File: src/rtl/id_ex_pipe.sv
// ID->EX pipeline register with valid/ready handshake, NOP bubbles and a bubble counter.
// Define ID_EX_SKID_EN for a two-entry skid buffer with a registered id_ready.
module id_ex_pipe #(
    parameter int DATA_W   = 32,
    parameter int ALUOP_W  = 8,
    parameter int ALUSEL_W = 3,
    parameter int ADDR_W   = 5,
    parameter int CNT_W    = 16
) (
    input  logic                clk,
    input  logic                rst,
    input  logic                flush,
    input  logic                id_valid,
    output logic                id_ready,
    input  logic [ALUOP_W-1:0]  id_aluop,
    input  logic [ALUSEL_W-1:0] id_alusel,
    input  logic [DATA_W-1:0]   id_reg1,
    input  logic [DATA_W-1:0]   id_reg2,
    input  logic [ADDR_W-1:0]   id_wd,
    input  logic                id_wreg,
    input  logic [DATA_W-1:0]   id_link_addr,
    input  logic                id_in_dslot,
    input  logic                next_in_dslot_i,
    output logic                ex_valid,
    input  logic                ex_ready,
    output logic [ALUOP_W-1:0]  ex_aluop,
    output logic [ALUSEL_W-1:0] ex_alusel,
    output logic [DATA_W-1:0]   ex_reg1,
    output logic [DATA_W-1:0]   ex_reg2,
    output logic [ADDR_W-1:0]   ex_wd,
    output logic                ex_wreg,
    output logic [DATA_W-1:0]   ex_link_addr,
    output logic                ex_in_dslot,
    output logic                in_dslot_o,
    output logic [CNT_W-1:0]    bubble_cnt
);

    typedef struct packed {
        logic [ALUOP_W-1:0]  aluop;
        logic [ALUSEL_W-1:0] alusel;
        logic [DATA_W-1:0]   reg1;
        logic [DATA_W-1:0]   reg2;
        logic [ADDR_W-1:0]   wd;
        logic                wreg;
        logic [DATA_W-1:0]   link_addr;
        logic                in_dslot;
    } pl_t;

    localparam logic [1:0] EMPTY = 2'd0;
    localparam logic [1:0] FULL  = 2'd1;
`ifdef ID_EX_SKID_EN
    localparam logic [1:0] SKID  = 2'd2;
`endif

    logic [1:0]       state_q, state_d;
    pl_t              main_q, main_d;
    pl_t              id_pl;
    logic             dslot_q, dslot_d;
    logic [CNT_W-1:0] cnt_q, cnt_d;
    logic             accept, consume;
`ifdef ID_EX_SKID_EN
    pl_t              skid_q, skid_d;
`endif

    always_comb begin
        id_pl           = '0;
        id_pl.aluop     = id_aluop;
        id_pl.alusel    = id_alusel;
        id_pl.reg1      = id_reg1;
        id_pl.reg2      = id_reg2;
        id_pl.wd        = id_wd;
        id_pl.wreg      = id_wreg;
        id_pl.link_addr = id_link_addr;
        id_pl.in_dslot  = id_in_dslot;
    end

    assign ex_valid = (state_q != EMPTY);

    // Ready is masked during reset so nothing is accepted into a clearing stage.
`ifdef ID_EX_SKID_EN
    assign id_ready = !rst && (state_q != SKID);
`else
    assign id_ready = !rst && (!ex_valid || ex_ready);
`endif

    assign accept  = id_valid && id_ready;
    assign consume = ex_valid && ex_ready;

    always_comb begin
        state_d = state_q;
        main_d  = main_q;
`ifdef ID_EX_SKID_EN
        skid_d  = skid_q;
`endif
        case (state_q)
            EMPTY: begin
                if (accept) begin
                    main_d  = id_pl;
                    state_d = FULL;
                end
            end
            FULL: begin
                if (consume && accept) begin
                    main_d = id_pl;
                end else if (consume) begin
                    main_d  = '0;
                    state_d = EMPTY;
`ifdef ID_EX_SKID_EN
                end else if (accept) begin
                    skid_d  = id_pl;
                    state_d = SKID;
`endif
                end
            end
`ifdef ID_EX_SKID_EN
            SKID: begin
                if (consume) begin
                    main_d  = skid_q;
                    skid_d  = '0;
                    state_d = FULL;
                end
            end
`endif
            default: begin
                main_d  = '0;
                state_d = EMPTY;
            end
        endcase
        if (flush) begin
            main_d  = '0;
            state_d = EMPTY;
`ifdef ID_EX_SKID_EN
            skid_d  = '0;
`endif
        end
    end

    always_comb begin
        dslot_d = dslot_q;
        if (flush) begin
            dslot_d = 1'b0;
        end else if (accept) begin
            dslot_d = next_in_dslot_i;
        end
    end

    // Saturating count of bubble cycles; flush leaves it alone.
    always_comb begin
        cnt_d = cnt_q;
        if (!ex_valid && (cnt_q != {CNT_W{1'b1}})) begin
            cnt_d = cnt_q + CNT_W'(1);
        end
    end

    always_ff @(posedge clk) begin
        if (rst) begin
            state_q <= EMPTY;
            main_q  <= '0;
            dslot_q <= 1'b0;
            cnt_q   <= '0;
`ifdef ID_EX_SKID_EN
            skid_q  <= '0;
`endif
        end else begin
            state_q <= state_d;
            main_q  <= main_d;
            dslot_q <= dslot_d;
            cnt_q   <= cnt_d;
`ifdef ID_EX_SKID_EN
            skid_q  <= skid_d;
`endif
        end
    end

    assign ex_aluop     = main_q.aluop;
    assign ex_alusel    = main_q.alusel;
    assign ex_reg1      = main_q.reg1;
    assign ex_reg2      = main_q.reg2;
    assign ex_wd        = main_q.wd;
    assign ex_wreg      = main_q.wreg;
    assign ex_link_addr = main_q.link_addr;
    assign ex_in_dslot  = main_q.in_dslot;
    assign in_dslot_o   = dslot_q;
    assign bubble_cnt   = cnt_q;

endmodule
File: config.mk
export PLATFORM = asap7
export DESIGN_NAME = id_ex_pipe
export DESIGN_NICKNAME = d
export VERILOG_FILES = /design/src/rtl/id_ex_pipe.sv
export SDC_FILE = /design/constraint.sdc
export NUM_CORES = 1
export LEC_CHECK = 0
export CAP_MARGIN = 10
export CELL_PAD_IN_SITES_DETAIL_PLACEMENT = 1
export CELL_PAD_IN_SITES_GLOBAL_PLACEMENT = 1
export CORE_MARGIN = 1.2
export CORE_UTILIZATION = 50
export CORNER = WC
export CTS_CLUSTER_SIZE = 12
export DETAILED_ROUTE_END_ITERATION = 8
export DONT_BUFFER_PORTS = 1
export PLACE_DENSITY = 0.91
export SYNTH_ARGS = -nofsm -noshare
export SYNTH_HDL_FRONTEND = slang
export SYNTH_SLANG_ARGS = --single-unit
export TNS_END_PERCENT = 50
File: constraint.sdc
# times in ps, capacitances in fF
create_clock -name clk -period 1060 [get_ports clk]
set_clock_uncertainty 10 [all_clocks]
set_input_delay 53 -clock clk [delete_from_list [all_inputs] [get_ports clk]]
set_output_delay 53 -clock clk [all_outputs]
set_load 1 [all_outputs]
==> impl_metrics.py, run 1 <==
metrics = {
    "global_route": {
        "grt_pass1_vias": 7172,
        "grt_pass1_wl_um": 3980,
        "grt_max_degree": 65,
        "overflow": 0,
        "track_usage_pct": 12.8,
    },
    "setup_path": {
        "crit_chain": "OA211x2 > BUFx3 > AND2x2 > BUFx2 > OA21x2",
        "critical_path.top_delay_family": "compound AO/OA/AOI/OAI gates",
        "r2r-start": "state_q[0]",
        "cp_slowest_cell": "OA211x2",
        "cpPeakStageDelay_ps": 170,
        "path_class": "reg2reg",
        "critPathArrivalTime_ps": 743,
        "crit_fanout": 64,
        "ff2ff_path_depth": 5,
        "r2r_end": "ex_wreg",
        "critical_path_buf_inv_count": 2,
        "reg2reg_slack_ps": 407,
        "endpoint_kind": "register",
        "worstPathRequired_ps": 1150,
        "startpoint_type": "register",
    },
    "min_path": {
        "hold_end": "ex_reg2[12]",
        "min_delay_path_depth": 4,
        "worstHoldStart": "id_reg2[12]",
        "hold_class": "in2reg",
    },
    "synth": {
        "synth_fp_nets": 871,
        "yosys_warnings": 1,
        "ys.flop_type": "DFFHQNx1",
        "ys_seq_elements": 132,
        "synth_area_um2": 89.6,
        "syn_avg_cell_area_um2": 0.119,
        "ys_async_sr_fraction_pct": 0,
        "syn_inst": 751,
        "synth.area.top_cells": "DFFHQNx1, OA21x2, AND3x1",
        "yosysSeqAreaShare_pct": 43.0,
        "synth_cell_types": 25,
        "synth_top_cell_by_area": "DFFHQNx1",
        "synthTopCellsByCount": "DFFHQNx1, INVx1, AND3x1, OA21x2, AND2x2",
        "synth_top_area_share_pct": 43.0,
    },
    "floorplan": {
        "start_util_pct": 50.8,
        "die_area_um2": 249,
        "die_y_um": 15.8,
        "die-width_um": 15.8,
        "fp-row-count": 49,
        "core_area_um2": 176,
        "pin_count": 253,
    },
    "sta": {
        "relSlewSlack_pct": 14.5,
        "setup_viol": 0,
        "rsz0062_at_grt": "false",
        "final_max_slew_viol_count": 0,
        "final.min_clock_period_ps": 653,
        "tightestPinTransition_ps": 273,
        "setup_tns_ps": 0,
        "setup_ws_ps": 407,
        "hold_viol": 0,
        "finalCritPeriodShare_pct": 61.6,
        "max_freq_ghz": 1.53,
    },
    "power_and_ir_drop": {
        "total_power_w": 0.000302,
        "p_per_area_nw_per_um2": 2700,
        "ir_drop_v": 0.00109,
        "leakagePower_nw": 1630,
    },
    "placed_design": {
        "portBuffers": 0,
        "pre_cts_slack_ps": 465,
        "dp_hpwl_um": 1600,
        "placed_cells": 791,
        "gp_congestion": 0.548,
    },
    "drt": {
        "viasPerCell": 7.15,
        "drt_first_iter_violations": 150,
        "drc": 0,
        "route.vias.total": 7595,
        "wl_per_cell_um": 2.76,
        "antenna_left": 0,
        "first_pass_iters": 4,
        "drt-total-wl_um": 2930,
    },
    "layout": {
        "nNetsFinal": 1072,
        "final_cell_count_no_fill": 1062,
        "area_growth_pct": 25.1,
        "layout-drive-gt1-share_pct": 54.6,
        "antennaDiodeCount": 0,
        "n_fill_cell": 1369,
    },
    "clock_tree": {
        "htree_num_levels": 4,
        "hold_buffers": 166,
        "post-cts-setup-buffers": 0,
        "cts_resized": 0,
        "root_buffer": "BUFx4",
        "cts_inserted_buffers": 17,
        "cts_max_path_buffers": 2,
        "clock-sinks": 132,
        "clkTransAtPathRegs_ps": 23,
        "cts_tree": "done",
        "insertion_delay_ps": 124,
    },
    "job": {
        "maxCapViolations": 0,
    },
    "status": {
        "status": "complete, no violations",
    },
}
-- power by group --
group / switching, W / internal, W
sequential: 0.00000115 / 0.000120
clock: 0.0000501 / 0.0000997
combinational: 0.0000141 / 0.0000160
-- final cells by class --
type | instances | area (µm²) | share of cell area (%)
clock buffers | 26 | 6.20 | 5.53
clock inverters | 5 | 0.437 | 0.390
inverters | 134 | 5.89 | 5.25
repair buffers | 247 | 18.1 | 16.1
multi-input cells | 420 | 40.1 | 35.8
flip-flops and latches | 132 | 38.5 | 34.3
well taps | 98 | 2.86 | 2.55
-- per-stage QoR --
step,area (µm²),utilization [%],hold slack (ps)
after floorplan,89.6,-,60.2
after global routing,112,63.5,4.22
after CTS,107,60.5,-42.2
after global placement,88.0,49.8,35.6
after detailed placement,88.0,49.8,36.3
final,112,63.5,9.37
-- state kept, by name, indices dropped and copies added (netlist names) --
name	flops
ex_link_addr	32
ex_wd	5
ex_wreg	1
ex_reg2	32
state_q	1
ex_in_dslot	1
ex_reg1	32
ex_aluop	8
ex_alusel	3
bubble_cnt	16
in_dslot_o	1
-- per-layer routing --
metal	vias up	share of wire [%]	GRT usage (%)	routed length (µm)
M1	2782	-	-	-
M2	3985	29	22.6	839
M3	678	51	27.9	1500
M4	150	15	7.60	433
M5	0	5.5	4.37	162
M6	0	0	0	0
M7	-	0	0	0
-- worst max-delay path by stage --
stage / start / to / slack (ps) / depth (start not counted)
finish: state_q[0] / ex_wreg / 407 / 5
CTS: state_q[0] / ex_aluop[0] / 440 / 5
global route: state_q[0] / ex_in_dslot / 396 / 5
detailed placement: state_q[0] / ex_alusel[1] / 465 / 4
global placement: state_q[0] / ex_reg1[28] / 479 / 4
floorplan: bubble_cnt[4] / bubble_cnt[11] / 633 / 7
-- cells in the final DEF, fill, tap and decap left out, drive strengths merged --
cell type and instances:
BUF 273, INV 139, DFFHQN 132, AND3 121, OA21 119, AND2 114, NOR2 8, OA211 8
OR3 8, NOR3 7, OAI21 7, AO21 7, NAND2 4, OR4 4, AND4 3, AND5 2
OR2 2, AO211 2, OR5 1, OA31 1, AOI21 1, NAND3 1
-- cells by family after synthesis --
group | share of synthesized area, %
AO/OA/AOI/OAI | 17.1
AND/OR/NAND/NOR | 27.7
flip-flops | 43.0
buffers and inverters | 12.2
-- worst reg2reg max path: stages, from the launching register on --
cell and delay [ps]:
DFFHQNx1 129, OA211x2 171, BUFx3 166, AND2x2 94
BUFx2 29, OA21x2 31
Note: power is estimated with default switching activity, not from simulation.
==> run 2, diff against run 1 <==
--- a/config.mk
+++ b/config.mk
@@ -9,12 +9,12 @@
 export CELL_PAD_IN_SITES_DETAIL_PLACEMENT = 1
 export CELL_PAD_IN_SITES_GLOBAL_PLACEMENT = 1
 export CORE_MARGIN = 1.2
-export CORE_UTILIZATION = 50
+export CORE_UTILIZATION = 47
 export CORNER = WC
 export CTS_CLUSTER_SIZE = 12
 export DETAILED_ROUTE_END_ITERATION = 8
 export DONT_BUFFER_PORTS = 1
-export PLACE_DENSITY = 0.91
+export PLACE_DENSITY = 0.87
 export SYNTH_ARGS = -nofsm -noshare
 export SYNTH_HDL_FRONTEND = slang
 export SYNTH_SLANG_ARGS = --single-unit
==> constraint.sdc (replaced) <==
# times in ps, capacitances in fF
create_clock -name clk -period 630 [get_ports clk]
set_clock_uncertainty 10 [all_clocks]
set_input_delay 31.5 -clock clk [delete_from_list [all_inputs] [get_ports clk]]
set_output_delay 31.5 -clock clk [all_outputs]
set_load 1 [all_outputs]
==> run 2 against run 1 <==
Sequential power rose by 69%. Core utilization rose by 1.2 points. Largest power group unchanged. Highest routed layer is now M7. Die area rose by 5.4%.
==> impl_metrics.py, run 2 (same netlist as run 1, synthesis figures left out) <==
metrics = {
    "status": {
        "status": "complete, no violations",
    },
    "layout": {
        "regArea_um2": 38.5,
        "area_growth_pct": 33.8,
        "n_fill_cell": 1502,
        "multi_input_area_um2": 40.1,
        "antennaDiodeCount": 0,
        "nNetsFinal": 1188,
        "final_cell_mix": "BUFx2, INVx1, DFFHQNx1, AND3x1, OA21x2",
        "final_common_cell": "BUFx2",
        "final_cell_count_no_fill": 1181,
        "layout-drive-gt1-share_pct": 59.5,
    },
    "sta": {
        "finalCritPeriodShare_pct": 85.5,
        "hold_viol": 0,
        "setup_tns_ps": 0,
        "tightestPinTransition_ps": 285,
        "rsz0062_at_grt": "false",
        "relSlewSlack_pct": 11.0,
        "max_freq_ghz": 1.86,
        "final_max_slew_viol_count": 0,
        "holdWs_ps": 3.13,
        "setup_viol": 0,
        "final.min_clock_period_ps": 538,
    },
    "placed_design": {
        "gp_congestion": 0.569,
        "placed_cells": 793,
        "portBuffers": 0,
        "dp_hpwl_um": 1560,
    },
    "power_and_ir_drop": {
        "p_seq_share_pct": 42.3,
        "ir_drop_v": 0.00217,
        "power.internal_w": 0.000367,
        "p_sw_share_pct": 23.3,
        "p_switching_w": 0.000112,
        "leakagePower_nw": 1860,
        "power_frac_comb_pct": 11.7,
        "pwr-share-clk_pct": 46.0,
        "p_per_area_nw_per_um2": 4010,
    },
    "setup_path": {
        "endpoint_kind": "register",
        "cp-startpoint": "state_q[0]",
        "critPathMostFrequentCell": "BUFx2",
        "cpPeakStageDelay_ps": 128,
        "cp-endpoint": "ex_link_addr[23]",
        "path_class": "reg2reg",
        "r2r-start": "state_q[0]",
        "ff2ff_path_depth": 6,
        "startpoint_type": "register",
        "r2r_end": "ex_link_addr[23]",
        "reg2reg_slack_ps": 92,
        "critPathArrivalTime_ps": 627,
        "worstPathRequired_ps": 719,
        "cp_slowest_cell": "DFFHQNx1",
        "crit_fanout": 43,
        "crit_chain": "OA211x2 > BUFx5 > AND2x2 > BUFx2 > OA21x2 > BUFx2",
    },
    "global_route": {
        "m2_usage_pct": 21.2,
        "grt_max_degree": 117,
        "grt.busiest_layer": "M3",
        "track_usage_pct": 11.4,
        "m3_usage_pct": 24.0,
        "grt_pass1_wl_um": 3790,
        "overflow": 0,
        "grt.m4_usage_pct": 6.06,
        "grt_pass1_vias": 7052,
    },
    "drt": {
        "drc": 0,
        "drt-total-wl_um": 3160,
        "antenna_left": 0,
        "route.vias.total": 8256,
        "first_pass_iters": 3,
        "viasPerCell": 6.99,
        "wl_per_cell_um": 2.68,
        "drt_first_iter_violations": 221,
    },
    "clock_tree": {
        "clock-sinks": 132,
        "insertion_delay_ps": 124,
        "cts_max_path_buffers": 2,
        "cts_tree": "done",
        "cts_inserted_buffers": 17,
        "htree_num_levels": 4,
        "cts_resized": 0,
        "root_buffer": "BUFx4",
        "clkTransAtPathRegs_ps": 26,
    },
    "floorplan": {
        "pin_count": 253,
        "die-width_um": 16.2,
        "start_util_pct": 48.4,
        "fp-row-count": 50,
        "die_area_um2": 263,
        "core_area_um2": 185,
        "die_y_um": 16.2,
    },
    "job": {
        "maxCapViolations": 0,
    },
    "min_path": {
        "hold_class": "in2reg",
    },
}
==> run 2: layout make-up <==
| class | instances | area share (%) |
|---|---|---|
| clock buffer | 25 | 4.27 |
| clock inverter | 7 | 0.523 |
| inverter | 134 | 4.91 |
| multi-input combinational | 420 | 33.5 |
| sequential | 132 | 32.1 |
| tap | 100 | 2.43 |
| timing repair buffer | 363 | 22.3 |
==> run 2: worst min-delay path by stage <==
stage	from	endpoint	slack [ps]	cells past startpoint
after global placement	rst	bubble_cnt[13]	14	1
after global routing	next_in_dslot_i	in_dslot_o	-1	4
after CTS	id_reg1[18]	ex_reg1[18]	-64	2
after detailed placement	rst	bubble_cnt[13]	14	1
after floorplan	id_valid	state_q[0]	39	1
final	next_in_dslot_i	in_dslot_o	3	4
==> run 2: timing repair <==
| item | in CTS | in global routing |
|---|---|---|
| hold buffers | 167 | 189 |
| endpoints found under the hold margin | 132 | 63 |
| setup buffers | 0 | 0 |
==> run 2: worst max-delay path: cells and delay by family, from the launching register on <==
kind / cells / cell delay [ps]
compound gates: 2 / 152
buf+inv: 3 / 151
flops: 1 / 128
simple gates: 1 / 53
==> run 2: layer usage <==
layer	vias to the layer above	routed length [µm]
M7	-	4
M3	690	1660
M2	4387	932
M5	4	156
M1	3015	-
M4	158	407
M6	2	0
==> run 2: power by group through the flow <==
stage / Sequential (W) / Clock (W) / Combinational [W]
2_1_floorplan: 0.000209 / 0 / 0.0000309
3_3_place_gp: 0.000210 / 0 / 0.0000313
3_5_place_dp: 0.000210 / 0 / 0.0000320
4_1_cts: 0.000203 / 0.000219 / 0.0000423
5_1_grt: 0.000204 / 0.000228 / 0.0000583
6_report: 0.000204 / 0.000221 / 0.0000562
==> run 2: through the flow <==
| stage | area (µm²) | utilization [%] | total power, W | setup slack [ps] |
|---|---|---|---|---|
| after floorplan | 89.6 | - | 0.000240 | 203 |
| after global placement | 88.2 | 47.6 | 0.000241 | 174 |
| after detailed placement | 88.2 | 47.6 | 0.000242 | 158 |
| after CTS | 106 | 57.3 | 0.000465 | 122 |
| after global routing | 120 | 64.8 | 0.000490 | 80.2 |
| final | 120 | 64.8 | 0.000481 | 91.6 |
==> run 3, diff against run 2 <==
--- a/config.mk
+++ b/config.mk
@@ -5,16 +5,17 @@
 export SDC_FILE = /design/constraint.sdc
 export NUM_CORES = 1
 export LEC_CHECK = 0
+export ABC_AREA = 1
 export CAP_MARGIN = 10
 export CELL_PAD_IN_SITES_DETAIL_PLACEMENT = 1
 export CELL_PAD_IN_SITES_GLOBAL_PLACEMENT = 1
 export CORE_MARGIN = 1.2
-export CORE_UTILIZATION = 47
+export CORE_UTILIZATION = 48
 export CORNER = WC
 export CTS_CLUSTER_SIZE = 12
 export DETAILED_ROUTE_END_ITERATION = 8
 export DONT_BUFFER_PORTS = 1
-export PLACE_DENSITY = 0.87
+export PLACE_DENSITY = 0.79
 export SYNTH_ARGS = -nofsm -noshare
 export SYNTH_HDL_FRONTEND = slang
 export SYNTH_SLANG_ARGS = --single-unit
==> run 3 against run 2 <==
The flow now finishes with violations (hold timing). Non-clock buffer count is 15 lower. Setup slack lost 45 ps. Global-route usage shrank 0.70 points. Register-to-register slack got worse by 45 ps. Design area is 2.5% lower. Die area decreased by 4.2%. Total power rose by 1.8%. Sequential cell count unchanged. Via count decreased by 12%. Combinational power up 18%. Sequential power hardly changed. Critical endpoint is now ex_reg2[19].
==> impl_metrics.py, run 3 <==
metrics = {
    "floorplan": {
        "start_util_pct": 49.1,
        "die_y_um": 15.9,
        "fp-row-count": 49,
        "die_area_um2": 252,
        "core_area_um2": 177,
        "die-width_um": 15.9,
        "pin_count": 253,
    },
    "layout": {
        "area_growth_pct": 34.5,
        "nNetsFinal": 1091,
        "final_cell_count_no_fill": 1082,
        "antennaDiodeCount": 0,
        "layout-drive-gt1-share_pct": 41.0,
        "n_fill_cell": 1383,
        "final_common_cell": "BUFx2",
        "final_cell_mix": "BUFx2, NOR2x1, INVx1, DFFHQNx1, AOI22x1",
    },
    "sta": {
        "hold_viol": 116,
        "relSlewSlack_pct": 36.9,
        "finalCritPeriodShare_pct": 92.6,
        "rsz0062_at_grt": "false",
        "final.min_clock_period_ps": 583,
        "setup_tns_ps": 0,
        "holdWs_ps": -95.4,
        "final_max_slew_viol_count": 0,
        "setup_ws_ps": 46.6,
        "max_freq_ghz": 1.71,
        "tightestPinTransition_ps": 202,
        "setup_viol": 0,
    },
    "setup_path": {
        "critical_path_buf_inv_count": 3,
        "path_depth": 9,
        "ff2ff_path_depth": 9,
        "cp_slowest_cell": "DFFHQNx1",
        "critPathArrivalTime_ps": 687,
        "endpoint_kind": "register",
        "critical_path.top_delay_family": "buffers and inverters",
        "worstPathRequired_ps": 734,
        "cpPeakStageDelay_ps": 136,
        "startpoint_type": "register",
        "path_class": "reg2reg",
        "crit_fanout": 32,
        "crit_chain": "NOR2x2 > NOR2x2 > NAND2x2 > AO21x2 > BUFx5 > AOI22x1 > BUFx2 > NOR2x1 > BUFx2",
    },
    "placed_design": {
        "placed_cells": 715,
        "gp_congestion": 0.573,
        "pre_cts_slack_ps": 124,
        "dp_hpwl_um": 1520,
        "portBuffers": 0,
    },
    "clock_tree": {
        "clkTransAtPathRegs_ps": 23,
        "insertion_delay_ps": 122,
        "htree_num_levels": 4,
        "cts_resized": 0,
        "cts_tree": "done",
        "root_buffer": "BUFx4",
        "cts_inserted_buffers": 17,
        "cts_max_path_buffers": 2,
        "clock-sinks": 132,
    },
    "power_and_ir_drop": {
        "total_power_w": 0.000490,
        "ir_drop_v": 0.00237,
        "p_per_area_nw_per_um2": 4190,
        "leakagePower_nw": 1450,
    },
    "synth": {
        "synth_area_um2": 87.0,
        "synth.area.top_cells": "DFFHQNx1, AOI22x1, NOR2x1",
        "syn_inst": 643,
        "synth_fp_nets": 763,
        "yosysSeqAreaShare_pct": 44.3,
        "yosys_warnings": 1,
        "ys_async_sr_fraction_pct": 0,
        "synth_top_area_share_pct": 44.3,
        "syn_avg_cell_area_um2": 0.135,
        "synthTopCellsByCount": "NOR2x1, INVx1, DFFHQNx1, AOI22x1, BUFx2",
        "ys.flop_type": "DFFHQNx1",
        "ys_seq_elements": 132,
        "synth_top_cell_by_area": "DFFHQNx1",
        "synth_cell_types": 23,
        "synth.most_common_cell": "NOR2x1",
    },
    "drt": {
        "wl_per_cell_um": 2.63,
        "first_pass_iters": 4,
        "drt-total-wl_um": 2850,
        "drc": 0,
        "viasPerCell": 6.68,
        "antenna_left": 0,
        "drt_first_iter_violations": 123,
        "route.vias.total": 7228,
    },
    "status": {
        "status": "complete, but fails checks",
        "violations": "hold timing",
    },
    "job": {
        "maxCapViolations": 0,
    },
    "global_route": {
        "grt_max_degree": 44,
        "track_usage_pct": 10.8,
        "grt_pass1_vias": 6262,
        "grt_pass1_wl_um": 3350,
        "overflow": 0,
    },
    "min_path": {
        "min_delay_path_depth": 2,
        "hold_class": "in2reg",
    },
}
[run 3: path summary, 6_finish.rpt]
check	start	endpoint	slack [ps]
setup / recovery	state_q[0]	ex_reg2[19]	47
hold / removal	id_reg1[22]	ex_reg1[22]	-95
setup reg to reg	state_q[0]	ex_reg2[19]	47
hold reg to reg	bubble_cnt[15]	bubble_cnt[15]	76
[run 3: cell families after synthesis]
group	count (synthesis)	synth area share, %
AO/OA/AOI/OAI	152	24.1
XOR/XNOR	3	0.553
buffers and inverters	178	12.2
flip-flops	132	44.3
AND/OR/NAND/NOR	178	18.9
[run 3: routing by layer]
| layer | global-route usage [%] | wire [µm] |
|---|---|---|
| M2 | 19.0 | 875 |
| M3 | 22.2 | 1490 |
| M4 | 6.40 | 305 |
| M5 | 5.10 | 185 |
| M6 | 0 | 0 |
| M7 | 0 | 0 |
[run 3: what timing repair did]
item / CTS / global route
hold buffers: 152 / 183
setup buffers: 0 / 0
setup endpoints to repair: 0 / 0
hold endpoints to repair: 132 / 116
[run 3: area by class of cell]
cell class | count | area [µm²] | share of cell area, %
sequential | 132 | 38.5 | 32.9
clock buffer | 26 | 5.13 | 4.39
timing repair buffer | 348 | 25.8 | 22.0
tap | 98 | 2.86 | 2.44
clock inverter | 6 | 0.598 | 0.511
inverter | 139 | 6.24 | 5.33
multi-input combinational | 333 | 37.9 | 32.4
[run 3: worst reg2reg max path: cells and delay by family (launching register included)]
| family | cells | stage delay [ps] |
|---|---|---|
| buffers and inverters | 3 | 176 |
| DFF | 1 | 136 |
| and+or+nand+nor | 4 | 129 |
| AOI/OAI and AO/OA | 2 | 126 |
[run 3: stage by stage]
stage | area, µm² | utilization (%)
after detailed placement | 86.8 | 49.0
after global placement | 86.8 | 49.0
final | 117 | 66.0
after floorplan | 87.0 | -
after global routing | 117 | 66.0
after CTS | 104 | 58.5
[run 3: where the power goes]
group / switching, W / internal (W)
sequential: 0.00000201 / 0.000201
combinational: 0.0000378 / 0.0000274
clock: 0.0000838 / 0.000136
